### src/rtl/mul_seq_if.sv
`default_nettype none
// ============================================================================
//  Module   : mul_seq_if
//  Brief    : Operand-queue, multiplier-handshake and result signals of mul_seq.
//             MUL_SEQ_ACC_EN adds the accumulator output and its clear input.
//  Revision : 1.0  initial release
// ============================================================================
interface mul_seq_if;
  logic [7:0]  a_bi;
  logic [7:0]  b_bi;
  logic        push_i;
  logic        full_o;
  logic [7:0]  mul_a_bo;
  logic [7:0]  mul_b_bo;
  logic        mul_start_o;
  logic        mul_busy_i;
  logic [15:0] mul_y_bi;
  logic [15:0] y_bo;
  logic        valid_o;
  logic        ack_i;
`ifdef MUL_SEQ_ACC_EN
  logic [23:0] acc_bo;
  logic        clr_i;
`endif

  modport slave (
    input  a_bi, b_bi, push_i, mul_busy_i, mul_y_bi, ack_i,
    output full_o, mul_a_bo, mul_b_bo, mul_start_o, y_bo, valid_o
`ifdef MUL_SEQ_ACC_EN
    , input clr_i, output acc_bo
`endif
  );

  modport master (
    output a_bi, b_bi, push_i, mul_busy_i, mul_y_bi, ack_i,
    input  full_o, mul_a_bo, mul_b_bo, mul_start_o, y_bo, valid_o
`ifdef MUL_SEQ_ACC_EN
    , output clr_i, input acc_bo
`endif
  );
endinterface
`default_nettype wire

### src/rtl/mul_seq.sv
`default_nettype none
// ============================================================================
//  Module   : mul_seq
//  Brief    : Operand FIFO feeding an external sequential multiplier, one
//             product outstanding; optional accumulator via MUL_SEQ_ACC_EN.
//  Revision : 1.0  initial release
// ============================================================================
module mul_seq #(
  parameter int FIFO_DEPTH = 4
) (
  input  logic       clk_i,
  input  logic       rst_i,
  mul_seq_if.slave   bus
);

  localparam int c_PTR_W = (FIFO_DEPTH > 1) ? $clog2(FIFO_DEPTH) : 1;
  localparam int c_CNT_W = c_PTR_W + 1;
  localparam logic [c_CNT_W-1:0] c_FULL_CNT = c_CNT_W'(FIFO_DEPTH);

  localparam logic [2:0] c_IDLE    = 3'd0;
  localparam logic [2:0] c_ISSUE   = 3'd1;
  localparam logic [2:0] c_WAIT_HI = 3'd2;
  localparam logic [2:0] c_WAIT_LO = 3'd3;
  localparam logic [2:0] c_HOLD    = 3'd4;

  logic [2:0]         r_state;
  logic [2:0]         w_next_state;
  logic               r_run;
  logic [15:0]        r_mem [FIFO_DEPTH];
  logic [c_PTR_W-1:0] r_wr_ptr;
  logic [c_PTR_W-1:0] r_rd_ptr;
  logic [c_CNT_W-1:0] r_count;
  logic [7:0]         r_mul_a;
  logic [7:0]         r_mul_b;
  logic [15:0]        r_y;
  logic [15:0]        w_head;
  logic               w_full;
  logic               w_push;
  logic               w_can_issue;
  logic               w_pop;
  logic               w_capture;
  logic               w_start;
  logic               w_valid;

  assign w_full      = (r_count == c_FULL_CNT);
  assign w_push      = bus.push_i && !w_full;
  assign w_head      = r_mem[r_rd_ptr];
  // r_run holds off the first issue decision until the second edge after reset release
  assign w_can_issue = r_run && (r_count != '0) && !bus.mul_busy_i;

  always_ff @(posedge clk_i or negedge rst_i) begin
    if (!rst_i) begin
      r_state <= c_IDLE;
      r_run   <= 1'b0;
    end else begin
      r_state <= w_next_state;
      r_run   <= 1'b1;
    end
  end

  always_comb begin
    w_next_state = r_state;
    case (r_state)
      c_IDLE:    if (w_can_issue)       w_next_state = c_ISSUE;
      c_ISSUE:                          w_next_state = c_WAIT_HI;
      c_WAIT_HI: if (bus.mul_busy_i)    w_next_state = c_WAIT_LO;
      c_WAIT_LO: if (!bus.mul_busy_i)   w_next_state = c_HOLD;
      c_HOLD:    if (bus.ack_i)         w_next_state = c_IDLE;
      default:                          w_next_state = c_IDLE;
    endcase
  end

  always_comb begin
    w_start   = 1'b0;
    w_valid   = 1'b0;
    w_pop     = 1'b0;
    w_capture = 1'b0;
    case (r_state)
      c_IDLE:    w_pop     = w_can_issue;
      c_ISSUE:   w_start   = 1'b1;
      c_WAIT_LO: w_capture = !bus.mul_busy_i;
      c_HOLD:    w_valid   = 1'b1;
      default:   ;
    endcase
  end

  // Storage has no reset: stale entries are never read because count gates pops
  always_ff @(posedge clk_i) begin
    if (w_push) begin
      r_mem[r_wr_ptr] <= {bus.a_bi, bus.b_bi};
    end
  end

  always_ff @(posedge clk_i or negedge rst_i) begin
    if (!rst_i) begin
      r_wr_ptr <= '0;
      r_rd_ptr <= '0;
      r_count  <= '0;
    end else begin
      if (w_push) begin
        r_wr_ptr <= r_wr_ptr + c_PTR_W'(1);
      end
      if (w_pop) begin
        r_rd_ptr <= r_rd_ptr + c_PTR_W'(1);
      end
      case ({w_push, w_pop})
        2'b10:   r_count <= r_count + c_CNT_W'(1);
        2'b01:   r_count <= r_count - c_CNT_W'(1);
        default: r_count <= r_count;
      endcase
    end
  end

  always_ff @(posedge clk_i or negedge rst_i) begin
    if (!rst_i) begin
      r_mul_a <= '0;
      r_mul_b <= '0;
      r_y     <= '0;
    end else begin
      if (w_pop) begin
        r_mul_a <= w_head[15:8];
        r_mul_b <= w_head[7:0];
      end
      if (w_capture) begin
        r_y <= bus.mul_y_bi;
      end
    end
  end

`ifdef MUL_SEQ_ACC_EN
  logic [23:0] r_acc;

  always_ff @(posedge clk_i or negedge rst_i) begin
    if (!rst_i) begin
      r_acc <= '0;
    end else if (w_capture) begin
      r_acc <= bus.clr_i ? 24'(bus.mul_y_bi) : r_acc + 24'(bus.mul_y_bi);
    end else if (bus.clr_i) begin
      r_acc <= '0;
    end
  end

  assign bus.acc_bo = r_acc;
`endif

  assign bus.full_o      = w_full;
  assign bus.mul_a_bo    = r_mul_a;
  assign bus.mul_b_bo    = r_mul_b;
  assign bus.mul_start_o = w_start;
  assign bus.y_bo        = r_y;
  assign bus.valid_o     = w_valid;

endmodule
`default_nettype wire

### src/flat_wrapper.sv
// flat-port wrapper written by rule: the top's interface ports become plain ports
module mul_seq_flat 
#(
  parameter int FIFO_DEPTH = 4
)
  (clk_i, rst_i, bus_a_bi, bus_b_bi, bus_push_i, bus_mul_busy_i, bus_mul_y_bi, bus_ack_i, bus_full_o, bus_mul_a_bo, bus_mul_b_bo, bus_mul_start_o, bus_y_bo, bus_valid_o);
  mul_seq_if bus_i ();
  input  logic clk_i;
  input  logic rst_i;
  input wire logic [$bits(bus_i.a_bi)-1:0] bus_a_bi;
  input wire logic [$bits(bus_i.b_bi)-1:0] bus_b_bi;
  input wire logic [$bits(bus_i.push_i)-1:0] bus_push_i;
  input wire logic [$bits(bus_i.mul_busy_i)-1:0] bus_mul_busy_i;
  input wire logic [$bits(bus_i.mul_y_bi)-1:0] bus_mul_y_bi;
  input wire logic [$bits(bus_i.ack_i)-1:0] bus_ack_i;
  output wire logic [$bits(bus_i.full_o)-1:0] bus_full_o;
  output wire logic [$bits(bus_i.mul_a_bo)-1:0] bus_mul_a_bo;
  output wire logic [$bits(bus_i.mul_b_bo)-1:0] bus_mul_b_bo;
  output wire logic [$bits(bus_i.mul_start_o)-1:0] bus_mul_start_o;
  output wire logic [$bits(bus_i.y_bo)-1:0] bus_y_bo;
  output wire logic [$bits(bus_i.valid_o)-1:0] bus_valid_o;
  assign bus_i.a_bi = bus_a_bi;
  assign bus_i.b_bi = bus_b_bi;
  assign bus_i.push_i = bus_push_i;
  assign bus_i.mul_busy_i = bus_mul_busy_i;
  assign bus_i.mul_y_bi = bus_mul_y_bi;
  assign bus_i.ack_i = bus_ack_i;
  assign bus_full_o = bus_i.full_o;
  assign bus_mul_a_bo = bus_i.mul_a_bo;
  assign bus_mul_b_bo = bus_i.mul_b_bo;
  assign bus_mul_start_o = bus_i.mul_start_o;
  assign bus_y_bo = bus_i.y_bo;
  assign bus_valid_o = bus_i.valid_o;
  mul_seq #(.FIFO_DEPTH(FIFO_DEPTH)) u_core (.clk_i(clk_i), .rst_i(rst_i), .bus(bus_i));
endmodule
### config.mk
export PLATFORM = ihp-sg13g2
export DESIGN_NAME = mul_seq_flat
export DESIGN_NICKNAME = d
export VERILOG_FILES = /design/src/rtl/mul_seq_if.sv /design/src/rtl/mul_seq.sv /design/src/flat_wrapper.sv
export SDC_FILE = /design/constraint.sdc
export NUM_CORES = 1
export LEC_CHECK = 0
export BUFFER_PORTS_ARGS = -buffer_cell sg13g2_buf_4
export CORE_AREA = 30 30 293 165
export DETAILED_ROUTE_END_ITERATION = 7
export DIE_AREA = 0 0 323 195
export HOLD_SLACK_MARGIN = 0.12
export PLACE_DENSITY = 0.5
export SYNTH_ARGS = -nofsm -noshare
export SYNTH_HDL_FRONTEND = slang
export SYNTH_SLANG_ARGS = --single-unit
### constraint.sdc
create_clock -name clk_i -period 1.1 [get_ports clk_i]
set_input_delay 0.22 -clock clk_i [delete_from_list [all_inputs] [get_ports clk_i]]
set_output_delay 0.22 -clock clk_i [all_outputs]
set_load 0.005 [all_outputs]
==> reports/summary.txt <==
antenna violations before repair: 0
Reg clk slew, reported paths: 0.03 ns
Antenna Nets Post-Route: 0
vias per cell: 5.676
Pwr Total: 16730 uW
DP Cell Count: 448
DR DRC count: 0
Crit. End Element: register
GP Congestion: 0.4976
Max-Cap Viols: 0
Initial Utilization: 24.70%
pins over their fanout limit: 1
post-layout util: 33.83%
GR Overflow Total: 0
post-layout minimum cycle time: 1.103 ns
largest net degree at the start of global routing: 17
pwr dens: 1424 mW/mm^2
min-delay worst type: in2async
WP data arrival: 1.26 ns
Clock Tree Buf Depth: 2
total global-route track usage: 3.683%
vias: 2940
commonest cells after routing, fill and taps aside: dfrbpq_1 (103), mux2_1 (83), buf_4 (71), tiehi (65), dlygate4sd3_1 (34)
Rel. slew slack: 90.70%
largest family of logic cells by synthesized area: multiplexers
Die Span Y: 195 microns
Critical Path Source Type: register
final setup vio count: 1
ANT cells: 0
first-pass GRT wire length: 25.71 mm
DIE WIDTH: 323 microns
post-synthesis simple-gate area fraction: 4.187%
mean routed wirelength per cell: 32.99 microns
Tcrit/Tclk final: 100.3%
CTS tree: built
Yosys cell types: 35
DR pass1 iterations: 4
WS Path Type: reg2reg
Pleak: 1.540 uW
fin cells: 518
Area Overhead vs Synth: 36.96%
n_taps: 0
DIE AREA: 0.06299 sq mm
core area: 0.03474 sq mm
port bufs: 71
Critical path origin: u_core.r_count[1]
post-route cell area: 0.01175 sq mm
DRT Wirelength: 17.09 mm
Final Slew Violations: 0
vias in the first global route: 3436
share of layout cells above drive strength 1: 28.96%
Num CTS Buffers: 17
maximum vdd drop: 0.01413 V
nets: 552
htree depth: 4
Clk Latency, worst-skew pair: 0.30 ns
placed cell areas: 0.01022 sq mm
register area share after synthesis: 61.09%
Clock Sinks: 107
# rows: 35
Cells after Synth: 291
DRT iter0 DRCs: 98
final hold vios: 0
Worst Max-Slew Pin Slew: 0.2331 ns
Compound-Gate Fraction of Synth Area: 1.607%
skew final: 0.006056 ns
post-synthesis mux area share: 27.91%
io pins: 72
Root Driver: buf_8
f_max: 0.9067 GHz
RSZ-0062 raised after global routing: true
status: complete, but fails checks
Final HPWL DP: 13.06 mm
mapped cell area: 0.008580 sq mm
most common cell after layout, fill and taps aside: dfrbpq_1
Mean Syn Cell Area: 29.49 sq um
CP max FO: 5
hold_ws: 0.1530 ns
synth warn: 1
failing checks: max-fanout violations, negative setup slack
Worst Slack Setup Final: -0.002871 ns
RR Startpoint: u_core.r_count[1]
FF+latch count, synth: 107
Required @ worst endpoint: 1.26 ns
post-synthesis xor/xnor area fraction: 0.5075%
[layer usage]
metal,up-vias,routed length (microns),track usage [%]
Metal3,32,8534,6.876
Metal1,1550,-,-
Metal2,1358,8416,7.850
Metal5,-,0,0
Metal4,0,137,0.07330
[final timing paths]
check / endpoint / cells after the start / slack (ns)
max reg2reg: u_core.r_count[0] / 8 / -0.003
min reg2reg: u_core.r_state[0] / 1 / 0.29
max: u_core.r_count[0] / 8 / -0.003
max in group asynchronous: u_core.bus.y_bo[12] / 2 / 0.65
min: u_core.bus.y_bo[11] / 1 / 0.15
min in group clk_i: u_core.r_wr_ptr[0] / 4 / 0.18
[flip-flops by register name, summed over array words and instances, names as in the netlist]
signal / count
u_core.r_mem: 64
u_core.r_count: 3
u_core.bus.y_bo: 16
u_core.bus.mul_a_bo: 8
u_core.bus.mul_b_bo: 8
u_core.r_run: 1
u_core.r_rd_ptr: 2
u_core.r_state: 3
u_core.r_wr_ptr: 2
[layout make-up]
cell class	instances	area (sq um)
Clock buffer	17	749.3
Sequential cell	107	5249
Clock inverter	5	27.22
Tie cell	65	471.7
Timing Repair Buffer	157	2284
Fill cell	2144	22980
Multi-Input combinational cell	164	2954
Inverter	3	16.33
[logic make-up (layout without fill, tap and decap cells)]
| family | Yosys count | count (layout) |
|---|---|---|
| AO/OA/AOI/OAI | 12 | 12 |
| XOR/XNOR | 3 | 3 |
| buffers and inverters | 19 | 182 |
| flip-flops | 107 | 107 |
| multiplexers | 113 | 113 |
| other | 1 | 65 |
| AND/OR/NAND/NOR | 36 | 36 |
[synth_stat cells]
master	n	area, sq um
a21o_1	2	25.40
a21oi_1	3	27.22
a21oi_2	2	29.03
a221oi_1	2	29.03
and2_1	3	27.22
and3_1	1	12.70
buf_1	1	7.258
buf_16	3	136.1
buf_2	2	18.14
buf_4	2	29.03
buf_8	8	188.7
dfrbpq_1	107	5242
inv_1	3	16.33
mux2_1	83	1506
mux2_2	14	279.4
mux4_1	16	609.6
nand2_1	3	21.77
nand2_2	2	21.77
nand2b_1	5	45.36
nand3_1	1	9.072
nand3b_1	1	12.70
nand4_1	1	10.89
nor2_1	6	43.55
nor2_2	1	10.89
nor2b_1	2	18.14
nor2b_2	2	25.40
nor3_1	4	36.29
nor3_2	1	16.33
nor4_2	1	21.77
o21ai_1	3	27.22
or2_1	1	9.072
or4_2	1	16.33
tiehi	1	7.258
xnor2_1	1	14.52
xor2_1	2	29.03
[through the flow]
step	setup slack (ns)	TNS, ns
floorplan	0.1340	0
global placement	-0.02256	-0.2184
detailed placement	-0.02456	-0.2596
CTS	-0.01578	-0.01578
global route	-0.04129	-0.4294
finish	-0.002871	-0.002871
[critical path, stage by stage, from the launching register on]
cell	delay, ns
dfrbpq_2	0.20
buf_8	0.07
buf_1	0.07
buf_1	0.12
buf_1	0.12
nor3_1	0.05
a21o_1	0.11
mux2_1	0.13
a221oi_1	0.09
[power by group]
part / switching (uW) / total, uW / internal, uW
Clock: 1150 / 3350 / 2190
Sequential: 778 / 8710 / 7930
Combinational: 1460 / 4670 / 3210
Total: 3400 / 16700 / 13300
[timing repair]
item / in CTS / in global routing
setup buffers: 9 / 6
setup endpoints to repair: 2 / 29
pin swaps: 1 / 5
endpoints found under the hold margin: 61 / 0
gates resized for setup: 10 / 13
hold buffers: 34 / 0
(Power assumes the default switching activity.)
